===== src/rtl/truth_table_sequencer_pkg.sv =====
// Shared types and constants for the truth-table sweep controller.
package truth_table_sequencer_pkg;

  typedef enum logic [1:0] {
    IDLE   = 2'd0,
    SETTLE = 2'd1,
    SAMPLE = 2'd2,
    DONE   = 2'd3
  } seq_state_e;

  localparam int NUM_VECTORS           = 8;
  localparam int VEC_W                 = 3;
  localparam int DEFAULT_SETTLE_CYCLES = 4;

endpackage


===== src/rtl/truth_table_sequencer_settle_timer.sv =====
// Settle timer: counts enabled cycles from a load and flags the terminal count.
// Usable by any sweep controller that must hold a stimulus for a fixed time.
module truth_table_sequencer_settle_timer
  import truth_table_sequencer_pkg::*;
#(
  parameter int SETTLE_CYCLES = DEFAULT_SETTLE_CYCLES
) (
  input  logic clk,
  input  logic rst_n,
  input  logic load,
  input  logic enable,
  output logic tc
);

  // Wide enough to hold SETTLE_CYCLES itself, so the count can never wrap.
  localparam int CNT_W = $clog2(SETTLE_CYCLES + 1);
  localparam logic [CNT_W-1:0] TC_VAL = CNT_W'(SETTLE_CYCLES - 1);

  logic [CNT_W-1:0] cnt_q;

  // Count up from zero after a load and stop at the terminal count.
  always_ff @(posedge clk or negedge rst_n) begin
    if (!rst_n) begin
      cnt_q <= '0;
    end else if (load) begin
      cnt_q <= '0;
    end else if (enable && !tc) begin
      cnt_q <= cnt_q + CNT_W'(1);
    end
  end

  assign tc = (cnt_q == TC_VAL);

endmodule


===== src/rtl/truth_table_sequencer.sv =====
// Hardware sweep of a 3-input combinational block: drives all eight input
// vectors, samples F after a settle window, and checks the resulting table.
//
//   state  | meaning
//   -------+------------------------------------------------------------
//   IDLE   | waiting for start; last results held on the outputs
//   SETTLE | current vector driven, waiting for F to settle
//   SAMPLE | F captured into the table, then advance or finish
//   DONE   | one-cycle completion pulse, pass/mismatch valid
module truth_table_sequencer
  import truth_table_sequencer_pkg::*;
#(
  parameter int SETTLE_CYCLES = DEFAULT_SETTLE_CYCLES
) (
  input  logic                   clk,
  input  logic                   rst_n,
  input  logic                   start,
  input  logic                   abort,
  input  logic [NUM_VECTORS-1:0] expected,
  input  logic                   F,
  output logic                   A,
  output logic                   B,
  output logic                   C,
  output logic                   busy,
  output logic                   done,
  output logic [NUM_VECTORS-1:0] table_out,
  output logic                   pass,
  output logic [NUM_VECTORS-1:0] mismatch
);

  localparam logic [VEC_W-1:0] LAST_IDX = VEC_W'(NUM_VECTORS - 1);

  seq_state_e             state_q, state_d;
  logic [VEC_W-1:0]       idx_q;
  logic [NUM_VECTORS-1:0] exp_q;
  logic [NUM_VECTORS-1:0] table_q;
  logic [NUM_VECTORS-1:0] table_next;
  logic                   pass_q;
  logic [NUM_VECTORS-1:0] mismatch_q;

  logic timer_load;
  logic timer_en;
  logic timer_tc;
  logic accept;
  logic sample_en;
  logic advance;
  logic finish;

  truth_table_sequencer_settle_timer #(
    .SETTLE_CYCLES(SETTLE_CYCLES)
  ) u_settle_timer (
    .clk    (clk),
    .rst_n  (rst_n),
    .load   (timer_load),
    .enable (timer_en),
    .tc     (timer_tc)
  );

  // State register.
  always_ff @(posedge clk or negedge rst_n) begin
    if (!rst_n) begin
      state_q <= IDLE;
    end else begin
      state_q <= state_d;
    end
  end

  // Next-state and datapath strobes; abort overrides every transition.
  always_comb begin
    state_d    = state_q;
    timer_load = 1'b0;
    timer_en   = 1'b0;
    accept     = 1'b0;
    sample_en  = 1'b0;
    advance    = 1'b0;
    finish     = 1'b0;
    if (abort) begin
      state_d    = IDLE;
      timer_load = 1'b1;
    end else begin
      case (state_q)
        IDLE: begin
          if (start) begin
            state_d    = SETTLE;
            accept     = 1'b1;
            timer_load = 1'b1;
          end
        end
        SETTLE: begin
          timer_en = 1'b1;
          if (timer_tc) state_d = SAMPLE;
        end
        SAMPLE: begin
          sample_en = 1'b1;
          if (idx_q == LAST_IDX) begin
            state_d = DONE;
            finish  = 1'b1;
          end else begin
            state_d    = SETTLE;
            advance    = 1'b1;
            timer_load = 1'b1;
          end
        end
        DONE: begin
          state_d = IDLE;
        end
        default: begin
          state_d = IDLE;
        end
      endcase
    end
  end

  // Table with the current vector's F merged in; the last sample feeds the
  // pass/mismatch result directly so they are valid during the done pulse.
  always_comb begin
    table_next        = table_q;
    table_next[idx_q] = F;
  end

  // Vector index, captured expectation, sampled table and verdict.
  always_ff @(posedge clk or negedge rst_n) begin
    if (!rst_n) begin
      idx_q      <= '0;
      exp_q      <= '0;
      table_q    <= '0;
      pass_q     <= 1'b0;
      mismatch_q <= '0;
    end else begin
      if (abort) begin
        idx_q <= '0;
      end
      if (accept) begin
        idx_q   <= '0;
        table_q <= '0;
        exp_q   <= expected;
      end
      if (sample_en) begin
        table_q <= table_next;
      end
      if (advance) begin
        idx_q <= idx_q + VEC_W'(1);
      end
      if (finish) begin
        pass_q     <= (table_next == exp_q);
        mismatch_q <= table_next ^ exp_q;
      end
    end
  end

  // The vector index is itself the registered stimulus, A as MSB.
  assign {A, B, C}  = idx_q;
  assign busy       = (state_q != IDLE);
  assign done       = (state_q == DONE);
  assign table_out  = table_q;
  assign pass       = pass_q;
  assign mismatch   = mismatch_q;

endmodule


===== config.mk =====
export PLATFORM = ihp-sg13g2
export DESIGN_NAME = truth_table_sequencer
export DESIGN_NICKNAME = d
export VERILOG_FILES = /design/src/rtl/truth_table_sequencer_pkg.sv /design/src/rtl/truth_table_sequencer_settle_timer.sv /design/src/rtl/truth_table_sequencer.sv
export SDC_FILE = /design/constraint.sdc
export NUM_CORES = 1
export LEC_CHECK = 0
export ABC_CLOCK_PERIOD_IN_PS = 1700
export BUFFER_PORTS_ARGS = -buffer_cell sg13g2_buf_2
export CAP_MARGIN = 20
export CORE_MARGIN = 24
export CORE_UTILIZATION = 44
export CTS_CLUSTER_DIAMETER = 200
export CTS_CLUSTER_SIZE = 4
export DETAILED_ROUTE_END_ITERATION = 8
export PLACE_DENSITY_LB_ADDON = 0.2
export SLEW_MARGIN = 20
export SYNTH_ARGS = -nofsm -noshare
export SYNTH_HDL_FRONTEND = slang
export SYNTH_SLANG_ARGS = --single-unit

===== constraint.sdc =====
create_clock -name clk -period 1.7 [get_ports clk]
set_input_delay 0.34 -clock clk [delete_from_list [all_inputs] [get_ports clk]]
set_output_delay 0.34 -clock clk [all_outputs]
set_load 0.05 [all_outputs]

# ---- After elaboration in Yosys (flattened, before gate mapping)
# Cells that the tools add are included.
dict set report word_totals {
  out_inout_bits 22
  reg_bits 33
  mem_count 0
  rom_bits 0
  ramBits 0
  latchBits 0
  input_bits 13
  word_cells 59
}
dict set report op_classes {
  n_mux 30
  n_div 0
  n_eq_ne 8
  reduce_logical 9
  mul 0
  bitwise_logic 1
  n_addsub 2
  order_cmp 2
  shift 0
}
# op count
set ops {}
lappend ops {{8-bit two-way mux} 2}
lappend ops {{1-bit two-way mux} 15}
lappend ops {{3-bit two-way mux} 5}
lappend ops {{8-bit bitwise mux} 1}
lappend ops {{8-bit == test} 1}
lappend ops {{2-bit two-way mux} 4}
lappend ops {{2-bit one-hot mux with 4 select lines} 1}
lappend ops {{8-bit bitwise XOR} 1}
lappend ops {{3-bit by 1-bit adder with 3-bit output (second input constant)} 2}
lappend ops {{2-bit nonzero test} 3}
lappend ops {{2-bit == test (second input constant)} 2}
lappend ops {{3-bit by 4-bit less-than comparator with 1-bit output (second input constant)} 1}
lappend ops {{1-bit demux with 3-bit select} 1}
lappend ops {{3-bit by 2-bit == test with 1-bit output (second input constant)} 1}
lappend ops {{3-bit == test (second input constant)} 1}
lappend ops {{3-bit by 1-bit >= comparator with 1-bit output (second input constant)} 1}
lappend ops {{3-bit by 2-bit != test with 1-bit output (second input constant)} 1}
lappend ops {{3-bit != test (second input constant)} 1}
lappend ops {{3-bit nonzero test} 1}
lappend ops {{2-bit by 1-bit == test with 1-bit output (second input constant)} 1}
lappend ops {{1-bit logical AND} 2}
lappend ops {{2-bit zero test} 1}
lappend ops {{1-bit one-hot mux with 2 select lines} 1}
lappend ops {{2-bit AND reduction} 1}
lappend ops {{1-bit zero test} 1}

# ---- Logic depth before layout (Yosys ltp)
# Gate-level depths: netlist of the first run.
dict set report depth {
  depth_word 6
  depth_mapped 6
  ltp_nobuf 5
}

# ---- Cells and area by module
# A second synthesis of the first run with hierarchy kept.
dict set report unflattened {
  cells_unflattened 176
  hier_area_um2 3129.7
}
# module area_per_inst_um2 cells_per_inst instances seq_area_each_um2
set by_module_without_submodules {}
lappend by_module_without_submodules {truth_table_sequencer 2853.9 161 1 1469.7}
lappend by_module_without_submodules {truth_table_sequencer_settle_timer 275.8 15 1 147.0}

# ---- Worst setup path after synthesis of the first run
# OpenSTA, ideal clock, no wires.
dict set report synth_timing {
  path_kind {register -> register}
  from {register idx_q[1]}
  to {register pass_q (netlist: pass)}
  stages_incl_launch_ff 7
  period_less_slack_ns 1.237
  path_buffers 1
  required_time_ns 1.572
  path_slack_ns 0.463
  setup_time_ns 0.128
  t_arrival_ns 1.110
  path_cell_list {dfrbpq_1 buf_4 nand3b_1 mux2_1 xnor2_1 nand4_1 o21ai_1}
}
dict set report synth_via {
  elab_chain_len 6
  elab_cells_between_ends 11
  classes_between {order compare (2); eq/ne (2); mux (6); reduce/logical (1)}
}
# item line_no
set synth_rtl {}
lappend synth_rtl {{from (decl)} truth_table_sequencer.sv:34} ;# logic [VEC_W-1:0] idx_q;
lappend synth_rtl {{from (signal assigned)} truth_table_sequencer.sv:142} ;# idx_q <= idx_q + VEC_W'(1);
lappend synth_rtl {{3-bit by 4-bit less-than comparator with 1-bit output (implied by the code) or 3-bit by 1-bit >= comparator with 1-bit output (tied branches)} truth_table_sequencer.sv:118} ;# table_next[idx_q] = F;
lappend synth_rtl {{1-bit logical AND (implied by the code)} truth_table_sequencer.sv:118}
lappend synth_rtl {{1-bit two-way mux (implied by the code)} truth_table_sequencer.sv:118}
lappend synth_rtl {{1-bit demux with 3-bit select} truth_table_sequencer.sv:118}
lappend synth_rtl {{8-bit bitwise mux} truth_table_sequencer.sv:118}
lappend synth_rtl {{8-bit == test} truth_table_sequencer.sv:145} ;# pass_q <= (table_next == exp_q);
lappend synth_rtl {{to (signal assigned)} truth_table_sequencer.sv:145}
lappend synth_rtl {{to (decl)} truth_table_sequencer.sv:38} ;# logic pass_q;
# Parallel ways exist; a longest one is shown, timed or not.
# A chain may end at the register's enable or synchronous reset.

# ---- Worst setup path in the final report of the first run
dict set report layout_timing {
  from {register idx_q[2]}
  to {register mismatch_q[4] (netlist: mismatch[4])}
}
dict set report layout_via {
  elab_chain_len 6
  elab_cells_between_ends 11
  classes_between {order compare (2); eq/ne (1); mux (6); bitwise (1); reduce/logical (1)}
}
# item line_no
set layout_rtl {}
lappend layout_rtl {{3-bit by 4-bit less-than comparator with 1-bit output (implied by the code) or 3-bit by 1-bit >= comparator with 1-bit output (tied branches)} truth_table_sequencer.sv:118}
lappend layout_rtl {{1-bit logical AND (implied by the code)} truth_table_sequencer.sv:118}
lappend layout_rtl {{1-bit two-way mux (implied by the code)} truth_table_sequencer.sv:118}
lappend layout_rtl {{1-bit demux with 3-bit select} truth_table_sequencer.sv:118}
lappend layout_rtl {{8-bit bitwise mux} truth_table_sequencer.sv:118}
lappend layout_rtl {{8-bit bitwise XOR} truth_table_sequencer.sv:146} ;# mismatch_q <= table_next ^ exp_q;
lappend layout_rtl {{to (signal assigned)} truth_table_sequencer.sv:146}
lappend layout_rtl {{to (decl)} truth_table_sequencer.sv:39} ;# logic [NUM_VECTORS-1:0] mismatch_q;
# Parallel ways exist; a longest one is shown, timed or not.

==> flow_summary.toml, run 1 <==
[clock_tree]
cts_max_path_buffers = 2
clockRootBuffer = "buf_4"
cts_resized = 0
cts_setup_buffers = 0
clk_pin_slew_ns = 0.04
cts_tree = "done"
hold_buffers = 0
clock_latency_ns = 0.22
htree_num_levels = 3
numCtsBuffers = 9
cts_sinks = 33

[layout]
drive_gt1_share_pct = 18.72
insertedDiodeCount = 0
layout.nets = 243
syn_to_final_growth_pct = 16.72
multi_input_area_um2 = 1384
final_area_um2 = 3623
final_cells = 235
fillCellCount = 398
ff_latch_area_um2 = 1617

[place]
pre_cts_slack_ns = 0.3735
place_area_um2 = 3455
io_buffers = 34
dp_cells = 219
hpwl_um = 4741
gp_congestion = 0.5130

[floorplanning]
die_w_um = 132.0
die_y_um = 132.0
die_area_um2 = 17420
tapCellCount = 0
initial_utilization_pct = 46.83
core-area_um2 = 6630
rows = 21
ioPinCount = 35

[route]
ant_nets = 0
vias = 1423
firstDrtPassIters = 4
first_iter_violations = 73
wl_metal4_um = 81
metal3_length_um = 2647
wl_per_cell_um = 26.17
drc_errors = 0
wl_metal2_um = 3420
drt_wl_total_um = 6149
viasPerCell = 6.055

[timing]
worst_pin_slew_ns = 0.3903
timing.final.crit_share_pct = 78.78
setup_violations = 0
relSlewSlack_pct = 84.43
finalSetupTns_ns = 0
timing.fmax_mhz = 746.7
hold_violations = 0
min_period_ns = 1.339
rsz0062_at_grt = "no"
drv_slew = 0
timing.final.ws_setup_ns = 0.3608
skew_ns = 0.007279
drv_fanout = 0

[synthesis]
syn_avg_cell_area_um2 = 17.54
synthDistinctLibCells = 27
synth-seq-cells = 33
synthTopCellsByArea = "dfrbpq_1 52%, mux2_1 9.4%, o21ai_1 6.7%, nand2b_1 4.1%, nand2_1 3.3%"
yosys_warnings = 1
synthTopCellsByCount = "33 x dfrbpq_1, 23 x o21ai_1, 16 x mux2_1, 14 x nand2_1, 14 x nand2b_1"
synthCells = 177
synth_area_leader_cell = "dfrbpq_1"
synth_nets = 190
ys_seq_area_share_pct = 52.08
synth_top_cell_area_share_pct = 52.08
ys.flop_type = "dfrbpq_1"
syn-cell-area_um2 = 3104
synth.most_common_cell = "dfrbpq_1"

[setup_path]
cp.arrival_ns = 1.42
crit_slowest_cell = "dfrbpq_1"
r2r_slack_ns = 0.36
crit_type = "flop to flop"
path_cells = "buf_1 -> and3_1 -> nand3_1 -> buf_1 -> buf_1 -> o21ai_1"
max_stage_delay_ns = 0.23
worstPathRequired_ns = 1.78
crit_path_end_kind = "flop"
cpMostUsedCell = "buf_1"
startpoint_type = "flop"
crit_fanout = 8

[global_route]
grt_max_degree = 9
grt_pass1_vias = 1430
track_usage_pct = 5.071
antenna_found_initial = 0
grt_pass1_wl_um = 9626
grt-ovfl-total = 0

[outcome]
status = "completed"

[flow_run]
drv_cap = 0

[power_and_ir_drop]
p_leak_nw = 200.8
powerDensity_nw_per_um2 = 456.7
vdd_drop_max_mv = 2.361
finalPower_w = 0.001655

[hold_path]
hold_path_class = "flop to flop"
==> cell families (layout without fill, tap and decap cells) <==
logic type | Yosys count | after routing | share of synthesized area, %
compound gates | 31 | 31 | 9.580
xor+xnor | 5 | 5 | 2.338
buf+inv | 13 | 71 | 3.332
flops | 33 | 33 | 52.08
mux | 16 | 16 | 9.352
simple gates | 79 | 79 | 23.32
==> through the flow <==
stage / utilization [%] / hold slack, ns
after global routing: 54.65 / 0.2709
after global placement: 52.11 / 0.2711
after detailed placement: 52.11 / 0.2749
after floorplan: - / 0.2706
after CTS: 54.65 / 0.2700
final: 54.65 / 0.2805
==> power by group <==
group,switching (W),internal [W]
registers,0.0000251,0.00110
logic,0.0000639,0.0000643
clock network,0.000194,0.000206
==> flip-flops by register name (all words and copies together), names as in the netlist <==
signal / flops
exp_q: 8
mismatch: 8
table_out: 8
idx_q: 3
u_settle_timer.cnt_q: 3
state_q: 2
pass: 1
==> layer usage <==
metal   vias up  GRT usage (%)  share of wire, %
Metal5        -              0                 0
Metal4        0              0               1.3
Metal3       18          7.840                43
Metal2      649          13.05                56
Metal1      756              -                 -
==> placed cells by master (no fill, tap or decap) <==
cell type | netlist | routed
xnor2_1 | 2 | 2
and3_1 | 3 | 3
nor2_2 | 1 | 1
buf_1 | 6 | 17
or2_1 | 2 | 2
a22oi_1 | 5 | 5
nor2_1 | 13 | 13
xor2_1 | 3 | 3
mux2_1 | 16 | 16
nand3b_1 | 3 | 3
nand2b_1 | 14 | 14
a21oi_1 | 1 | 1
dfrbpq_1 | 33 | 33
inv_1 | 4 | 11
nor2b_1 | 8 | 8
and2_1 | 2 | 2
nand3_1 | 5 | 5
buf_2 | 1 | 34
nand2_1 | 14 | 14
nand4_1 | 2 | 2
buf_4 | 2 | 9
nor4_1 | 4 | 4
and4_1 | 3 | 3
o21ai_1 | 23 | 23
nor3_1 | 4 | 4
or4_1 | 1 | 1
a21o_1 | 2 | 2
==> worst max-delay path: cells and delay by family, from the launching register on <==
kind            cells  cell delay (ns)
flops               1             0.23
simple gates        2             0.32
buf+inv             3             0.52
compound gates      1             0.13
==> cell type report <==
class	instances	share of cell area (%)
clock buffers	9	3.605
repair buffers	51	11.92
clock inverters	7	1.052
multi-input cells	131	38.21
flip-flops and latches	33	44.62
inverters	4	0.6009
==> worst paths after layout <==
kind                             start  cells past startpoint          end
setup reg to reg              idx_q[2]                      6  mismatch[4]
hold / removal             mismatch[7]                      2  mismatch[7]
setup / recovery              idx_q[2]                      6  mismatch[4]
hold reg to reg            mismatch[7]                      2  mismatch[7]
max in group asynchronous        rst_n                      2     exp_q[6]
min in group asynchronous        rst_n                      1   state_q[0]
(Power assumes the default switching activity.)
==> run 2: changes to the inputs <==
- ABC_CLOCK_PERIOD_IN_PS: 1700 -> 1130
- clock period: 1.7 -> 1.13 ns (I/O delays scaled with it)
==> flow_summary.toml, run 2 (synthesis gave the netlist of run 1 again) <==
[floorplanning]
initial_utilization_pct = 46.83
tapCellCount = 0
core-area_um2 = 6630
rows = 21
die_w_um = 132.0
die_area_um2 = 17420
die_y_um = 132.0
ioPinCount = 35

[power_and_ir_drop]
vdd_drop_max_mv = 3.606
internal_power_w = 0.002078
p_comb_share_pct = 8.2
p_leak_nw = 193.0
powerDensity_nw_per_um2 = 656.0
clkPwrFrac_pct = 24.3
power_frac_seq_pct = 67.5
switchingPower_w = 0.0004357
finalPower_w = 0.002514
swShare_pct = 17.33

[layout]
ff_latch_area_um2 = 1624
drive_gt1_share_pct = 23.72
fillCellCount = 386
final_util_pct = 57.80
insertedDiodeCount = 0
final_cell_mix = "40 x buf_2, 29 x dfrbpq_1, 27 x buf_1, 23 x o21ai_1, 16 x mux2_1"
layout.nets = 261
layout_commonest_cell = "buf_2"
syn_to_final_growth_pct = 23.44
multi_input_area_um2 = 1412

[timing]
timing.fmax_mhz = 913.4
rsz0062_at_grt = "yes"
min_period_ns = 1.095
timing.final.ws_setup_ns = 0.03517
holdWs_ns = 0.1919
skew_ns = 0.004880
setup_violations = 0
relSlewSlack_pct = 90.88
hold_violations = 0
drv_fanout = 0
timing.final.crit_share_pct = 96.89
finalSetupTns_ns = 0
drv_slew = 0
worst_pin_slew_ns = 0.2287

[setup_path]
startpoint_type = "flop"
cp_num_buf_inv = 1
crit_type = "flop to flop"
max_stage_delay_ns = 0.23
worstPathRequired_ns = 1.23
crit_fanout = 8
crit_family = "simple AND/OR/NAND/NOR gates"
path_cells = "buf_8 -> and3_1 -> nand3_1 -> nand2b_1 -> or4_1 -> o21ai_1"
cp.arrival_ns = 1.19
crit_path_end_kind = "flop"
r2r_slack_ns = 0.04
crit_slowest_cell = "dfrbpq_2"

[route]
firstDrtPassIters = 4
metal3_length_um = 2854
vias = 1514
ant_nets = 0
drt_wl_total_um = 6339
wl_per_cell_um = 25.06
wl_metal2_um = 3370
first_iter_violations = 105
viasPerCell = 5.984
drc_errors = 0
wl_metal4_um = 114

[global_route]
antenna_found_initial = 0
grt-ovfl-total = 0
track_usage_pct = 5.180
grt_pass1_vias = 1573
grt_pass1_wl_um = 9964
grt_max_degree = 9

[place]
gp_congestion = 0.5118
io_buffers = 34
hpwl_um = 4882
pre_cts_slack_ns = -0.02007

[flow_run]
drv_cap = 0

[clock_tree]
cts_sinks = 33
clk_pin_slew_ns = 0.04
htree_num_levels = 3
clock_latency_ns = 0.22
hold_buffers = 0
cts_tree = "done"
clockRootBuffer = "buf_4"
cts_max_path_buffers = 2
numCtsBuffers = 9

[outcome]
status = "completed"

[hold_path]
hold_path_class = "input pin to flop"
==> run 2: layout make-up <==
cell class                      count  area share (%)
Clock buffer                        9           3.409
Clock inverter                      7          0.9943
Inverter                            4          0.5682
Multi-Input combinational cell    131           36.84
Sequential cell                    33           42.38
Timing Repair Buffer               69           15.81
==> run 2: metrics by stage <==
step / cells / area [um^2]
global route: 253 / 3832
detailed placement: 230 / 3567
CTS: 246 / 3739
floorplan: 177 / 3117
finish: 253 / 3832
global placement: 230 / 3567
==> run 2: path summary, 6_finish.rpt <==
path	from	end	depth (start not counted)
max	idx_q[0]	pass	6
min	expected[1]	exp_q[1]	2
max reg2reg	idx_q[0]	pass	6
min reg2reg	mismatch[7]	mismatch[7]	2
max in group asynchronous	rst_n	exp_q[6]	2
min in group asynchronous	rst_n	state_q[1]	1
==> run 2: timing repair <==
action	CTS	global route
setup endpoints to repair	4	12
resized for setup	2	9
setup buffers	0	7
pin swaps	0	6
==> run 2: routing by layer <==
metal	global-route usage, %	share of wire, %
Metal4	0	1.8
Metal3	8.628	45
Metal5	0	0
Metal2	12.52	53
==> run 2: power by group through the flow <==
stage | sequential [W] | combinational, W | clock [W]
floorplan | 0.00170 | 0.000126 | 0
global placement | 0.00171 | 0.000197 | 0
detailed placement | 0.00172 | 0.000200 | 0
CTS | 0.00170 | 0.000201 | 0.000619
global route | 0.00170 | 0.000232 | 0.000683
finish | 0.00170 | 0.000207 | 0.000610
==> run 2: worst register-to-register path, delay by kind of cell (launching register included) <==
family	cells	stage delay [ns]
compound gates	1	0.09
buf+inv	1	0.09
simple gates	4	0.55
flops	1	0.23
==> run 3: changes to the inputs <==
- CORE_UTILIZATION: 44 -> 42
==> flow_summary.toml, run 3 (synthesis gave the netlist of run 1 again) <==
[setup_path]
path_cells = "nand3b_1 -> mux2_1 -> xor2_1 -> or4_1 -> o21ai_1"
regToRegStartpoint = "idx_q[1]"
crit_type = "flop to flop"
crit_fanout = 8
startpoint_type = "flop"
cp.arrival_ns = 1.20
max_stage_delay_ns = 0.24
crit_path_end_kind = "flop"
r2r-end = "pass"
r2r_slack_ns = 0.02
crit_slowest_cell = "dfrbpq_2"
worstPathRequired_ns = 1.22
reg2regPathDepth = 5

[global_route]
track_usage_pct = 5.098
grt_pass1_vias = 1548
grt-ovfl-total = 0
grt_max_degree = 9
antenna_found_initial = 0
grt_pass1_wl_um = 9835

[route]
wl_per_cell_um = 24.92
vias = 1480
first_iter_violations = 136
metal3_length_um = 2692
ant_nets = 0
firstDrtPassIters = 4
viasPerCell = 5.873
drc_errors = 0
wl_metal2_um = 3510
wl_metal4_um = 76
drt_wl_total_um = 6279

[timing]
skew_ns = 0.001926
relSlewSlack_pct = 91.37
timing.fmax_mhz = 903.7
setup_violations = 0
drv_slew = 0
hold_violations = 0
min_period_ns = 1.107
worst_pin_slew_ns = 0.2163
holdWs_ns = 0.1698
rsz0062_at_grt = "yes"
drv_fanout = 0
timing.final.crit_share_pct = 97.93

[outcome]
status = "completed"

[layout]
final_util_pct = 53.45
final_cell_mix = "36 x buf_2, 29 x dfrbpq_1, 29 x buf_1, 23 x o21ai_1, 16 x mux2_1"
final_area_um2 = 3819
insertedDiodeCount = 0
drive_gt1_share_pct = 22.22
layout.nets = 260
layout_commonest_cell = "buf_2"
syn_to_final_growth_pct = 23.03

[hold_path]
min_to = "idx_q[2]"
min_path_cells = 2
hold_path_class = "input pin to flop"
min_from = "abort"

[place]
hpwl_um = 5021
io_buffers = 34
gp_congestion = 0.5171
place_area_um2 = 3580

[floorplanning]
core-area_um2 = 7145
initial_utilization_pct = 43.45
die_w_um = 134.0
rows = 22
die_area_um2 = 17950
die_y_um = 134.0
ioPinCount = 35
tapCellCount = 0

[power_and_ir_drop]
powerDensity_nw_per_um2 = 652.6
finalPower_w = 0.002492
p_leak_nw = 223.2
vdd_drop_max_mv = 3.377

[flow_run]
drv_cap = 0

[clock_tree]
clk_pin_slew_ns = 0.04
cts_max_path_buffers = 2
numCtsBuffers = 9
cts_sinks = 33
hold_buffers = 0
clockRootBuffer = "buf_4"
htree_num_levels = 3
cts_tree = "done"
clock_latency_ns = 0.22
run 3: cell types whose count changed in the layout (fill, tap and decap cells not counted), sizes merged:
cell | previous run | this run
buf | 78 | 77
run 3: worst max path at each step:
stage / start / slack [ns] / to / cells after the start
CTS: idx_q[1] / 0.001 / pass / 6
floorplan: idx_q[1] / 0.005 / pass / 6
finish: idx_q[1] / 0.02 / pass / 5
global placement: idx_q[0] / 0.02 / pass / 6
global route: idx_q[0] / -0.05 / pass / 6
detailed placement: abort / 0.01 / mismatch[4] / 6
run 3: metrics by stage:
step / setup slack, ns / instances / TNS, ns
after floorplan: 0.005280 / 177 / 0
after global placement: 0.01771 / 230 / 0
after detailed placement: 0.01430 / 230 / 0
after CTS: 0.001056 / 246 / 0
after global routing: -0.04649 / 252 / -0.04649
final: 0.02340 / 252 / 0
run 3: report_power, final:
part	internal, W	switching, W
registers	0.00166	0.0000398
logic	0.000106	0.0000940
clock network	0.000310	0.000285
total	0.00207	0.000418
run 3: layout make-up:
class                           instances  area [um^2]
Fill cell                             433         3326
Inverter                                4        21.77
Sequential cell                        33         1624
Timing Repair Buffer                   68        598.8
Clock buffer                            9        130.6
Clock inverter                          7        38.10
Multi-Input combinational cell        131         1406
run 3: what timing repair did:
item / CTS / global route
endpoints found under the setup margin: 0 / 7
setup buffers: 0 / 6
gates resized for setup: 0 / 7
run 3: routing by layer:
layer,vias up,GRT usage (%),part of all wire (%)
Metal5,-,0,0
Metal4,0,0,1.2
Metal3,22,7.898,43
Metal2,667,13.10,56
Metal1,791,-,-
run 3: critical path, delay by kind of cell (launching register included):
kind / cells / cell delay, ns
flip-flops: 1 / 0.24
AND/OR/NAND/NOR: 2 / 0.37
AO/OA/AOI/OAI: 1 / 0.09
multiplexers: 1 / 0.16
XOR/XNOR: 1 / 0.11
